===== config.mk =====
export PLATFORM = ihp-sg13g2
export DESIGN_NAME = mutex_merge5_rr_arb
export DESIGN_NICKNAME = d
export VERILOG_FILES = /design/src/rtl/mutex_merge5_rr_arb_pkg.sv /design/src/rtl/mutex_merge5_rr_arb_rr_pick5.sv /design/src/rtl/mutex_merge5_rr_arb.sv
export SDC_FILE = /design/constraint.sdc
export NUM_CORES = 1
export LEC_CHECK = 0
export BUFFER_PORTS_ARGS = -buffer_cell sg13g2_buf_2
export CORE_ASPECT_RATIO = 1.75
export CORE_MARGIN = 20
export CORE_UTILIZATION = 45
export CTS_BUF_LIST = sg13g2_buf_4
export CTS_CLUSTER_SIZE = 8
export DETAILED_ROUTE_END_ITERATION = 8
export GPL_TIMING_DRIVEN = 0
export PLACE_DENSITY = 0.88
export SYNTH_ARGS = -nofsm -noshare
export SYNTH_HDL_FRONTEND = slang
export SYNTH_SLANG_ARGS = --single-unit
export TNS_END_PERCENT = 100

===== constraint.sdc =====
create_clock -name clk -period 2.37 [get_ports clk]
set_input_delay 0 -clock clk [delete_from_list [all_inputs] [get_ports clk]]
set_output_delay 0 -clock clk [all_outputs]
set_load 0.01 [all_outputs]

===== src/rtl/mutex_merge5_rr_arb_pkg.sv =====
// Shared definitions for the five-input mutex merge arbiter: sizes, FSM
// state encoding and a one-hot to index helper.
package mutex_merge5_rr_arb_pkg;

  localparam int N_IN  = 5;
  localparam int IDX_W = 3;

  typedef enum logic [1:0] {
    ST_IDLE    = 2'd0,
    ST_BUSY    = 2'd1,
    ST_RELEASE = 2'd2
  } state_t;

  function automatic logic [IDX_W-1:0] onehot_to_idx(input logic [N_IN-1:0] oh);
    logic [IDX_W-1:0] idx;
    idx = '0;
    for (int i = 0; i < N_IN; i++) begin
      if (oh[i]) idx = IDX_W'(i);
    end
    return idx;
  endfunction

endpackage


===== src/rtl/mutex_merge5_rr_arb_rr_pick5.sv =====
// Combinational round-robin picker: first asserted request found searching
// upward from the slot after the previous winner, wrapping at five.
module rr_pick5
  import mutex_merge5_rr_arb_pkg::*;
(
  input  logic [N_IN-1:0]  req,
  input  logic [IDX_W-1:0] last,
  output logic             valid,
  output logic [IDX_W-1:0] idx
);

  logic [IDX_W-1:0] cand;

  // Walk offsets from farthest to nearest so the nearest hit is kept.
  always_comb begin
    valid = 1'b0;
    idx   = '0;
    cand  = '0;
    for (int off = N_IN; off >= 1; off--) begin
      cand = IDX_W'((int'(last) + off) % N_IN);
      if (req[cand]) begin
        valid = 1'b1;
        idx   = cand;
      end
    end
  end

endmodule


===== src/rtl/mutex_merge5_rr_arb.sv =====
// Five-way four-phase handshake merge with round-robin arbitration and a
// registered payload/grant toward a single downstream port.
//
// state      | meaning
// -----------+--------------------------------------------------------------
// ST_IDLE    | no owner; arbitrate among pending requests
// ST_BUSY    | o_driveNext high, waiting for i_freeNext
// ST_RELEASE | o_free_g high, waiting for i_drive_g and i_freeNext to fall
module mutex_merge5_rr_arb
  import mutex_merge5_rr_arb_pkg::*;
#(
  parameter int DATA_WIDTH = 128,
  parameter int CNT_WIDTH  = 16
) (
  input  logic                  clk,
  input  logic                  rst,
  input  logic                  i_drive0,
  input  logic                  i_drive1,
  input  logic                  i_drive2,
  input  logic                  i_drive3,
  input  logic                  i_drive4,
  input  logic [DATA_WIDTH-1:0] i_data0,
  input  logic [DATA_WIDTH-1:0] i_data1,
  input  logic [DATA_WIDTH-1:0] i_data2,
  input  logic [DATA_WIDTH-1:0] i_data3,
  input  logic [DATA_WIDTH-1:0] i_data4,
  output logic                  o_free0,
  output logic                  o_free1,
  output logic                  o_free2,
  output logic                  o_free3,
  output logic                  o_free4,
  output logic                  o_driveNext,
  input  logic                  i_freeNext,
  output logic [DATA_WIDTH-1:0] o_data,
  output logic [N_IN-1:0]       o_grant,
  output logic [CNT_WIDTH-1:0]  o_txCount
);

  state_t                state;
  logic [N_IN-1:0]       drive_vec;
  logic [DATA_WIDTH-1:0] data_arr [N_IN];
  logic [N_IN-1:0]       free_q;
  logic [IDX_W-1:0]      last_grant;
  logic [IDX_W-1:0]      g_idx;
  logic                  pick_valid;
  logic [IDX_W-1:0]      pick_idx;

  assign drive_vec   = {i_drive4, i_drive3, i_drive2, i_drive1, i_drive0};
  assign data_arr[0] = i_data0;
  assign data_arr[1] = i_data1;
  assign data_arr[2] = i_data2;
  assign data_arr[3] = i_data3;
  assign data_arr[4] = i_data4;

  assign {o_free4, o_free3, o_free2, o_free1, o_free0} = free_q;
  assign g_idx = onehot_to_idx(o_grant);

  rr_pick5 u_pick (
    .req   (drive_vec),
    .last  (last_grant),
    .valid (pick_valid),
    .idx   (pick_idx)
  );

  always_ff @(posedge clk) begin
    if (!rst) begin
      state       <= ST_IDLE;
      o_driveNext <= 1'b0;
      free_q      <= '0;
      o_grant     <= '0;
      o_data      <= '0;
      o_txCount   <= '0;
      last_grant  <= IDX_W'(N_IN - 1);
    end else begin
      case (state)
        ST_IDLE: begin
          if (pick_valid) begin
            state       <= ST_BUSY;
            o_data      <= data_arr[pick_idx];
            o_grant     <= N_IN'(1) << pick_idx;
            o_driveNext <= 1'b1;
            last_grant  <= pick_idx;
          end
        end
        ST_BUSY: begin
          // The owner's request level is deliberately not watched here.
          if (i_freeNext) begin
            state       <= ST_RELEASE;
            o_driveNext <= 1'b0;
            free_q      <= N_IN'(1) << g_idx;
            o_txCount   <= o_txCount + CNT_WIDTH'(1);
          end
        end
        ST_RELEASE: begin
          if (!drive_vec[g_idx] && !i_freeNext) begin
            state   <= ST_IDLE;
            free_q  <= '0;
            o_grant <= '0;
          end
        end
        default: state <= ST_IDLE;
      endcase
    end
  end

endmodule


==> summary.md, run 1 <==
| Metric | Value |
|---|---|
| Post-route ant nets | `0` |
| Antenna violations before repair | `1` |
| Synthesized cell area | `0.0248 sq mm` |
| Fin. max-slew vios | `0` |
| Tcrit/Tclk final | `101%` |
| CTS root buf | `buf_4` |
| R2r worst-path depth | `16` |
| Total Routed Length | `158 mm` |
| IO buf count | `798` |
| Well-tap cell count | `0` |
| Reg2Reg Setup Slack | `-0.02 ns` |
| Num CTS Buffers | `49` |
| Tmin final | `2.39 ns` |
| Layout fillers | `around 1500` |
| Slew HR | `86.0%` |
| Largest net degree at the start of global routing | `17` |
| Max_cap viols | `0` |
| Synth unique cells | `36` |
| Hold Path Class | `primary input to flop` |
| Final TNS setup | `-0.0383 ns` |
| DR iter-0 viols | `3801` |
| Register area | `~0.0078 sq mm` |
| Critical path launch point | `last_grant[2]` |
| Ys flop type | `dfrbpq_1` |
| Run status | `finished with violations` |
| Routability Congestion | `0.695` |
| CTS Sinks | `160` |
| Hold Vio Cnt, Final | `0` |
| Yosys reg bits | `160` |
| DRC Markers | `0` |
| Worst-path cell chain | `buf_8 -> nor2b_2 -> buf_8 -> mux2_1 -> a21o_2 -> a221oi_1 -> buf_2 -> a21o_2 -> buf_8 -> a21oi_2 -> buf_8 -> buf_8 -> buf_8 -> buf_1 -> nand3b_1 -> nand3_1` |
| Power Dens Cells | `approximately 500 mW/mm^2` |
| CP dominant cell by count | `buf_8` |
| I/O pin count | `803` |
| WHS Path Cells | `5` |
| First-pass GRT wire length | `197 mm` |
| Actual slew at the worst max-slew pin | `0.350 ns` |
| Worst Path Arrival | `2.65 ns` |
| Worst-path fanout max | `8` |
| CP required | `~2.6 ns` |
| Max incr delay on CP | `0.23 ns` |
| R2r startpoint | `last_grant[2]` |
| Critical Path Start Type | `flop` |
| Max-fanout violation count | `1` |
| HP Start | `i_data4[60]` |
| Detail Placement HPWL | `83.2 mm` |
| Worst r2r dst | `o_data[89]` |
| TritonRoute pass-1 iters | `5` |
| Final setup violation count | `3` |
| Clk Latency, worst-skew pair | `0.44 ns` |
| Multi-input gate area | `0.0142 sq mm` |
| Number of global-route vias before repair | `21100` |
| Worst Setup End Kind | `flop` |
| Core area | `0.0542 sq mm` |
| CTS tree | `built` |
| Rows | `81` |
| Die width | `217 um` |
| Slowest CP cell | `nand3_1` |
| Max Freq | `0.418 GHz` |
| Post-Syn Instances | `1451` |
| Fin nets | `3772` |
| Most frequent cells in the layout | `854 x buf_2, 522 x dlygate4sd3_1, 387 x mux2_1` |
| Die area | `0.0762 sq mm` |
| Clk buf depth | `3` |
| Via count | `23100` |
| Grt ovf | `0` |
| Final design utilization | `82.1%` |
| H-tree levels | `5` |
| Max rail drop VDD | `0.0106 V` |
| Crit path kind | `flop to flop` |
| Initial Util | `45.7%` |
| Worst setup margin | `-0.0205 ns` |
| RSZ-0062 raised after global routing | `true` |
| Post-Layout Cell Count | `3123` |
| Yosys warnings | `1` |
| GRT Util Overall | `between 20% and 30%` |
| Layout area overhead | `79.5%` |
| Clk_skew | `0.0204 ns` |
| Min-Delay Endpoint | `o_data[60]` |
| Reg clk slew, reported paths | `0.05 ns` |
| Syn Area/Cell | `between 15 and 20 sq um` |
| Die height | `351 um` |
| Avg WL per Cell | `50.7 um` |
| Leak pwr | `between 1000 and 1500 nW` |
| Commonest non-fill, non-tap cell in the layout | `buf_2` |
| Seq/Total Area, Yosys | `31.6%` |
| Post-placement cell count | `2532` |
| Failing checks | `fanout limit, setup timing` |
| Share of layout cells above drive strength 1 | `35.9%` |
| Via density | `around 7.4` |
state kept, by name, summed over array words and instances, names as in the netlist:
signal / count
o_data: 128
last_grant: 3
o_txCount: 16
state: 2
o_driveNext: 1
o_grant: 5
free_q: 5
critical path, delay by kind of cell (launching register included):
| kind | cells | cell delay, ns |
|---|---|---|
| AO/OA/AOI/OAI | 4 | 0.51 |
| multiplexers | 1 | 0.16 |
| buffers and inverters | 8 | 0.88 |
| flip-flops | 1 | 0.21 |
| AND/OR/NAND/NOR | 3 | 0.47 |
cells in the mapped netlist (13+ instances only):
master      n  area share (%)
buf_1      14            0.41
nor2b_1    13            0.48
nand2b_1   14            0.51
dfrbpq_1  160              32
nand2_1   149             4.4
o21ai_1    15            0.55
buf_2      20            0.73
nor2_1     32            0.94
nand3b_1  134             6.9
buf_8      75             7.1
inv_1      14            0.31
mux2_1    391              29
a21oi_1    19            0.69
nand3_1   268             9.8
buf_4      44             2.6
layer usage:
| metal | vias to the layer above | routed length [um] | part of all wire [%] | track usage, % |
|---|---|---|---|---|
| Metal5 | - | 1800 | 1.1 | 0.118 |
| Metal2 | 10700 | 60700 | 38 | 56.0 |
| Metal3 | 3482 | 57600 | 36 | 31.9 |
| Metal4 | 379 | 38400 | 24 | 13.8 |
| Metal1 | 8499 | - | - | - |
kinds of logic after synthesis:
family	Yosys count	share of synthesized area, %
other	1	0.0293
multiplexers	391	28.6
buffers and inverters	171	11.4
AND/OR/NAND/NOR	648	24.6
XOR/XNOR	16	0.936
flip-flops	160	31.6
AO/OA/AOI/OAI	64	2.76
how the worst max path moves through the flow:
stage             endpoint  slack [ns]  depth (start not counted)
2_1_floorplan  o_data[100]        0.59                         16
3_3_place_gp    o_data[32]        0.26                         15
3_5_place_dp   o_data[110]       -0.87                         18
4_1_cts        o_data[124]      0.0004                         19
5_1_grt         o_data[77]       -0.07                         17
6_report        o_data[89]       -0.02                         16
cell type report:
type	instances	area share, %
repair buffers	1466	39.8
multi-input cells	1119	31.8
flip-flops and latches	160	17.6
plain buffers	151	6.35
tie cells	160	2.61
clock buffers	49	1.60
inverters	17	0.220
diodes	1	0.0122
report_power, final:
| group | total (mW) | internal (mW) | switching, mW |
|---|---|---|---|
| sequential | 5.32 | 4.89 | 0.428 |
| combinational | 15.5 | 8.10 | 7.35 |
| clock | 1.60 | 0.759 | 0.845 |
| total | 22.4 | 13.7 | 8.62 |
stage by stage:
| stage | hold WS [ns] | instance area [sq um] | power, mW | setup WS (ns) |
|---|---|---|---|---|
| 2_1_floorplan | 0.173 | 26000 | 13.5 | 0.595 |
| 3_3_place_gp | 0.244 | 33200 | 16.3 | 0.263 |
| 3_5_place_dp | 0.246 | 34100 | 17.3 | -0.875 |
| 4_1_cts | -0.00746 | 43600 | 19.6 | 0.000364 |
| 5_1_grt | -0.0229 | 44500 | 22.6 | -0.0693 |
| 6_report | 0.0302 | 44500 | 22.4 | -0.0205 |
what timing repair did:
action | in CTS | in global routing
pin swaps | 9 | 32
hold buffers | 518 | 4
resized for setup | 119 | 120
setup buffers | 4 | 15
endpoints found under the setup margin | 134 | 131
hold endpoints to repair | 143 | 4
No activity file was read; power rests on OpenSTA's default activity.
==> run 2, diff against run 1 <==
Settings changed: CORE_UTILIZATION 45 to 49, PLACE_DENSITY 0.88 to 0.94.
==> summary.md, run 2 (same netlist as run 1, synthesis figures left out) <==
| Metric | Value |
|---|---|
| Actual slew at the worst max-slew pin | `0.428 ns (+0.0774 ns)` |
| Fin nets | `3792 (+0.53%)` |
| Min-Delay Endpoint | `o_data[31]` |
| Initial Util | `49.5% (+3.8 points)` |
| Die width | `210 um (-3.4%)` |
| Layout area overhead | `80.9%` |
| Clk Latency, worst-skew pair | `0.47 ns (+0.03 ns)` |
| Total power | `23.0 mW (+3.0%)` |
| Fin. max-slew vios | `0 (unchanged)` |
| CTS root buf | `buf_4` |
| Rows | `78 (-3.7%)` |
| Final design utilization | `89.6% (+7.5 points)` |
| Run status | `finished with violations` |
| CP required | `2.66 ns (+0.03 ns)` |
| Leak pwr | `974 nW (-20%)` |
| Total Routed Length | `174 mm (+9.7%)` |
| Share of layout cells above drive strength 1 | `35.8% (-0.10 points)` |
| DRC Markers | `1 (+1)` |
| RSZ-0062 raised after global routing | `true` |
| Reg2Reg Setup Slack | `-0.32 ns (-0.30 ns)` |
| Max-fanout violation count | `1 (unchanged)` |
| Die height | `338 um (-3.7%)` |
| R2r startpoint | `last_grant[1]` |
| Power Dens Cells | `513 mW/mm^2 (+2.2%)` |
| DP Worst Slack | `-0.902 ns (-0.0275 ns)` |
| Critical Path Start Type | `flop` |
| Layout fillers | `1078 (-28%)` |
| Clk_skew | `0.0404 ns (+0.0200 ns)` |
| Post-Layout Cell Count | `3146 (+0.74%)` |
| Worst r2r dst | `o_data[101]` |
| Slew HR | `82.9% (-3.1 points)` |
| CTS tree | `built` |
| Tmin final | `2.69 ns (+0.303 ns)` |
| Final setup violation count | `109 (+106)` |
| CTS Sinks | `160 (unchanged)` |
| WHS Path Cells | `4 (-1)` |
| DR iter-0 viols | `4559 (+20%)` |
| Detail Placement HPWL | `84.0 mm (+0.96%)` |
| Critical path launch point | `last_grant[1]` |
| Max rail drop VDD | `0.0151 V (+42%)` |
| Worst setup margin | `-0.323 ns (-0.303 ns)` |
| Worst-path fanout max | `8 (unchanged)` |
| Antenna violations before repair | `3 (+2)` |
| TritonRoute pass-1 iters | `9 (+4)` |
| Design area | `0.0449 sq mm (+0.77%)` |
| Largest Register | `o_data` |
| Worst Setup End Kind | `flop` |
| Post-placement cell count | `2532 (unchanged)` |
| Worst Path Arrival | `2.98 ns (+0.33 ns)` |
| First-pass GRT wire length | `206 mm (+4.9%)` |
| Avg WL per Cell | `55.2 um (+8.9%)` |
| Regs by FF count | `o_data: 128 flops, o_txCount: 16 flops` |
| Core area | `0.0501 sq mm (-7.6%)` |
| Via count | `24800 (+7.3%)` |
| Number of global-route vias before repair | `21700 (+2.7%)` |
| Max_cap viols | `0 (unchanged)` |
| Post-route ant nets | `0 (unchanged)` |
| Reg clk slew, reported paths | `0.06 ns (about the same)` |
| HP Start | `i_data2[31]` |
| Die area | `0.0709 sq mm (-7.0%)` |
| Hold Vio Cnt, Final | `0 (unchanged)` |
| Commonest non-fill, non-tap cell in the layout | `buf_2` |
| H-tree levels | `5 (unchanged)` |
| Most frequent cells in the layout | `862 x buf_2, 521 x dlygate4sd3_1, 387 x mux2_1` |
| Metal3 WL | `60.9 mm (+5.7%)` |
| GRT Util Overall | `27.7% (+3.4 points)` |
| Largest register FFs | `128 (unchanged)` |
| Metal2 WL | `61.1 mm (+0.75%)` |
| IO buf count | `798 (unchanged)` |
| Crit path kind | `flop to flop` |
| Hold Path Class | `primary input to flop` |
| Largest net degree at the start of global routing | `17 (unchanged)` |
| Failing checks | `DRC, fanout limit, setup timing` |
| R2r worst-path depth | `18 (+2)` |
| DR top layer | `Metal5` |
| Max Freq | `0.371 GHz (-11%)` |
| Via density | `7.88 (+6.5%)` |
| Clk buf depth | `3 (unchanged)` |
| I/O pin count | `803 (unchanged)` |
| Post-DP Area | `0.0341 sq mm (unchanged)` |
| Grt ovf | `0 (unchanged)` |
| Num CTS Buffers | `49 (unchanged)` |
| Routability Congestion | `0.706 (+1.7%)` |
| Well-tap cell count | `0 (unchanged)` |
| Tcrit/Tclk final | `114% (+13 points)` |
| Metal4 wire length | `47.0 mm (+22%)` |
[run 2: layout make-up]
| cell class | instances | area, sq um | area share (%) |
|---|---|---|---|
| Multi-Input combinational cell | 1119 | 14200 | 31.6 |
| Sequential cell | 160 | 7840 | 17.5 |
| Clock buffer | 49 | 711 | 1.58 |
| Tie cell | 160 | 1160 | 2.59 |
| Timing Repair Buffer | 1486 | 17900 | 40.0 |
| Inverter | 17 | 99.8 | 0.222 |
| Antenna cell | 4 | 21.8 | 0.0485 |
| Buffer | 151 | 2920 | 6.51 |
[run 2: per-layer routing]
layer / up-vias / global-route usage, %
Metal1: 8533 / -
Metal2: 11300 / 62.3
Metal3: 4109 / 35.9
Metal4: 864 / 17.6
Metal5: - / 0.356
[run 2: timing repair]
item	CTS	global route
endpoints found under the hold margin	142	0
setup endpoints to repair	136	131
gates resized for setup	103	143
setup buffers	23	23
pin swaps	8	38
hold buffers	521	0
[run 2: stage by stage]
| stage | hold WS [ns] | TNS, ns |
|---|---|---|
| after floorplan | 0.173 | 0 |
| after global placement | 0.245 | 0 |
| after detailed placement | 0.247 | -91.26 |
| after CTS | -0.0130 | -0.0184 |
| after global routing | -0.00244 | -4.56 |
| final | 0.0202 | -7.05 |
[run 2: worst max-delay path by stage]
stage | to | slack [ns] | cells past startpoint
4_1_cts | o_data[26] | -0.02 | 18
3_3_place_gp | o_data[109] | 0.29 | 13
3_5_place_dp | o_data[109] | -0.90 | 20
2_1_floorplan | o_data[100] | 0.59 | 16
6_report | o_data[101] | -0.32 | 18
5_1_grt | o_data[101] | -0.28 | 18
[run 2: critical path, stage by stage (launching register included)]
cell      delay, ns
dfrbpq_2       0.20
buf_8          0.09
buf_16         0.08
buf_8          0.08
buf_16         0.07
nand2b_2       0.12
o21ai_1        0.19
a221oi_1       0.16
nand3_1        0.08
nand3_1        0.10
buf_2          0.16
a21oi_2        0.14
buf_8          0.12
buf_8          0.08
buf_8          0.10
buf_4          0.12
buf_4          0.13
nand3_1        0.21
nand3_1        0.24
[run 2: where the power goes]
part | internal, mW | total, mW | switching [mW]
registers | 4.89 | 5.37 | 0.486
clock network | 0.760 | 1.65 | 0.886
logic | 8.10 | 16.0 | 7.91
total | 13.8 | 23.0 | 9.28
==> run 3, diff against run 2 <==
Settings changed: CELL_PAD_IN_SITES_DETAIL_PLACEMENT from default to 1, CELL_PAD_IN_SITES_GLOBAL_PLACEMENT from default to 1, CORE_UTILIZATION 49 to 37, REMOVE_ABC_BUFFERS from default to 1.
==> summary.md, run 3 (same netlist as run 1, synthesis figures left out) <==
| Metric | Value |
|---|---|
| Run status | `finished with violations` |
| Failing checks | `fanout limit, setup timing` |
| Critical Path Sink | `last_grant[0]` |
| Final setup violation count | `92 (-16%)` |
| Worst r2r dst | `last_grant[0]` |
| R2r startpoint | `last_grant[2]` |
| Largest net degree at the start of global routing | `17 (unchanged)` |
| Commonest non-fill, non-tap cell in the layout | `buf_2` |
| Well-tap cell count | `0 (unchanged)` |
| Actual slew at the worst max-slew pin | `0.398 ns (-0.0300 ns)` |
| Largest Register | `o_data` |
| GRT Util Overall | `20.8% (-6.9 points)` |
| Total power | `21.5 mW (-6.9%)` |
| DR iter-0 viols | `2759 (-39%)` |
| Max Freq | `0.394 GHz (+6.0%)` |
| Fin. max-slew vios | `0 (unchanged)` |
| Max rail drop VDD | `0.0102 V (-32%)` |
| Largest register FFs | `128 (unchanged)` |
| Num CTS Buffers | `49 (unchanged)` |
| Crit path kind | `flop to flop` |
| Slew HR | `84.1% (+1.2 points)` |
| TritonRoute pass-1 iters | `5 (-4)` |
| Clk buf depth | `3 (unchanged)` |
| Critical path launch point | `last_grant[2]` |
| Die area | `0.0902 sq mm (+27%)` |
| Tmin final | `2.54 ns (-0.153 ns)` |
| CTS tree | `built` |
| R2r worst-path depth | `13 (-5)` |
| Die height | `383 um (+13%)` |
| CP required | `2.67 ns (about the same)` |
| Leak pwr | `1470 nW (+50%)` |
| Share of layout cells above drive strength 1 | `33.5% (-2.2 points)` |
| Final TNS setup | `-5.35 ns (+1.70 ns)` |
| Avg WL per Cell | `53.4 um (-3.4%)` |
| Worst hold slack | `0.0398 ns (+0.0197 ns)` |
| Max_cap viols | `0 (unchanged)` |
| Hold Path Class | `primary input to flop` |
| Post-route ant nets | `0 (unchanged)` |
| Hold Vio Cnt, Final | `0 (unchanged)` |
| Tcrit/Tclk final | `107% (-6.5 points)` |
| Worst setup margin | `-0.170 ns (+0.153 ns)` |
| Design area | `0.0434 sq mm (-3.3%)` |
| Detail Placement HPWL | `82.3 mm (-1.9%)` |
| Via density | `7.13 (-9.6%)` |
| RSZ-0062 raised after global routing | `true` |
| DP Worst Slack | `-0.963 ns (-0.0603 ns)` |
| DRC Markers | `0 (-1)` |
| Worst Path Arrival | `2.84 ns (-0.14 ns)` |
| CTS root buf | `buf_4` |
| Clk_skew | `0.0200 ns (-0.0205 ns)` |
| Post-DP Area | `0.0320 sq mm (-6.2%)` |
| Die width | `236 um (+12%)` |
| Max-fanout violation count | `1 (unchanged)` |
| First-pass GRT wire length | `200 mm (-2.9%)` |
| Power Dens Cells | `495 mW/mm^2 (-3.7%)` |
| IO buf count | `802 (+0.50%)` |
| Grt ovf | `0 (unchanged)` |
| Layout fillers | `4310 (+300%)` |
| Reg clk slew, reported paths | `0.05 ns (about the same)` |
| Core area | `0.0657 sq mm (+31%)` |
| Critical Path Start Type | `flop` |
| Layout area overhead | `74.9%` |
| H-tree levels | `5 (unchanged)` |
| Most frequent cells in the layout | `853 x buf_2, 518 x dlygate4sd3_1, 391 x mux2_1` |
| Routability Congestion | `0.677 (-4.2%)` |
| Regs by FF count | `o_data: 128 flops, o_txCount: 16 flops` |
| Total Routed Length | `165 mm (-5.2%)` |
| Clk Latency, worst-skew pair | `0.45 ns (-0.02 ns)` |
| CTS Sinks | `160 (unchanged)` |
| Antenna violations before repair | `3 (unchanged)` |
| Reg2Reg Setup Slack | `-0.17 ns (+0.15 ns)` |
| I/O pin count | `803 (unchanged)` |
| Worst Setup End Kind | `flop` |
| Number of global-route vias before repair | `20400 (-6.0%)` |
| Initial Util | `37.7% (-12 points)` |
| Worst-path fanout max | `8 (unchanged)` |
| Fin nets | `3734 (-1.5%)` |
| Rows | `89 (+14%)` |
| Via count | `22000 (-11%)` |
==> run 3: where the power goes <==
group	switching, mW	internal, mW	total (mW)
Clock	0.876	0.760	1.64
Combinational	6.95	7.47	14.4
Sequential	0.505	4.89	5.39
==> run 3: worst min path at each step <==
stage / cells past startpoint / from / endpoint / slack, ns
global placement: 3 / rst / state[0] / 0.22
finish: 5 / i_data4[89] / o_data[89] / 0.04
global route: 5 / i_data0[124] / o_data[124] / -0.01
floorplan: 2 / rst / state[0] / 0.08
CTS: 5 / i_data0[9] / o_data[9] / -0.01
detailed placement: 3 / rst / state[0] / 0.22
==> run 3: metal layers <==
layer | wire length [um] | vias up | global-route usage [%] | part of all wire (%)
Metal5 | 239 | - | 0 | 0.15
Metal2 | 72700 | 10900 | 51.3 | 44
Metal3 | 61600 | 2577 | 27.8 | 37
Metal1 | - | 8421 | - | -
Metal4 | 30100 | 68 | 7.29 | 18
==> run 3: metrics by stage <==
stage                     cells  utilization (%)
after floorplan            1456                -
after global placement     2258             46.4
after detailed placement   2465             48.7
after CTS                  3032             63.5
after global routing       3087             66.0
final                      3087             66.0
==> run 3: critical path: stages (launching register included) <==
cell and delay [ns]:
dfrbpq_2 0.23, buf_4 0.12, inv_2 0.06, buf_4 0.15, mux2_1 0.21, a221oi_1 0.26
nand3_1 0.15, nand3_1 0.10, buf_1 0.11, buf_1 0.22, nand2_1 0.27, buf_1 0.23
mux2_1 0.18, nor2_1 0.10
==> run 3: timing repair <==
item	4_1_cts	5_1_grt
setup buffers	15	42
resized for setup	191	163
hold buffers	506	15
setup endpoints to repair	137	136
pin swaps	7	35
hold endpoints to repair	148	11
==> run 3: area by class of cell <==
| cell class | instances | area (sq um) | share of cell area (%) |
|---|---|---|---|
| Antenna cell | 3 | 16.3 | 0.0376 |
| Multi-Input combinational cell | 1119 | 14200 | 32.6 |
| Timing Repair Buffer | 1579 | 19400 | 44.7 |
| Clock buffer | 49 | 711 | 1.64 |
| Tie cell | 160 | 1160 | 2.68 |
| Inverter | 17 | 111 | 0.255 |
| Sequential cell | 160 | 7840 | 18.1 |
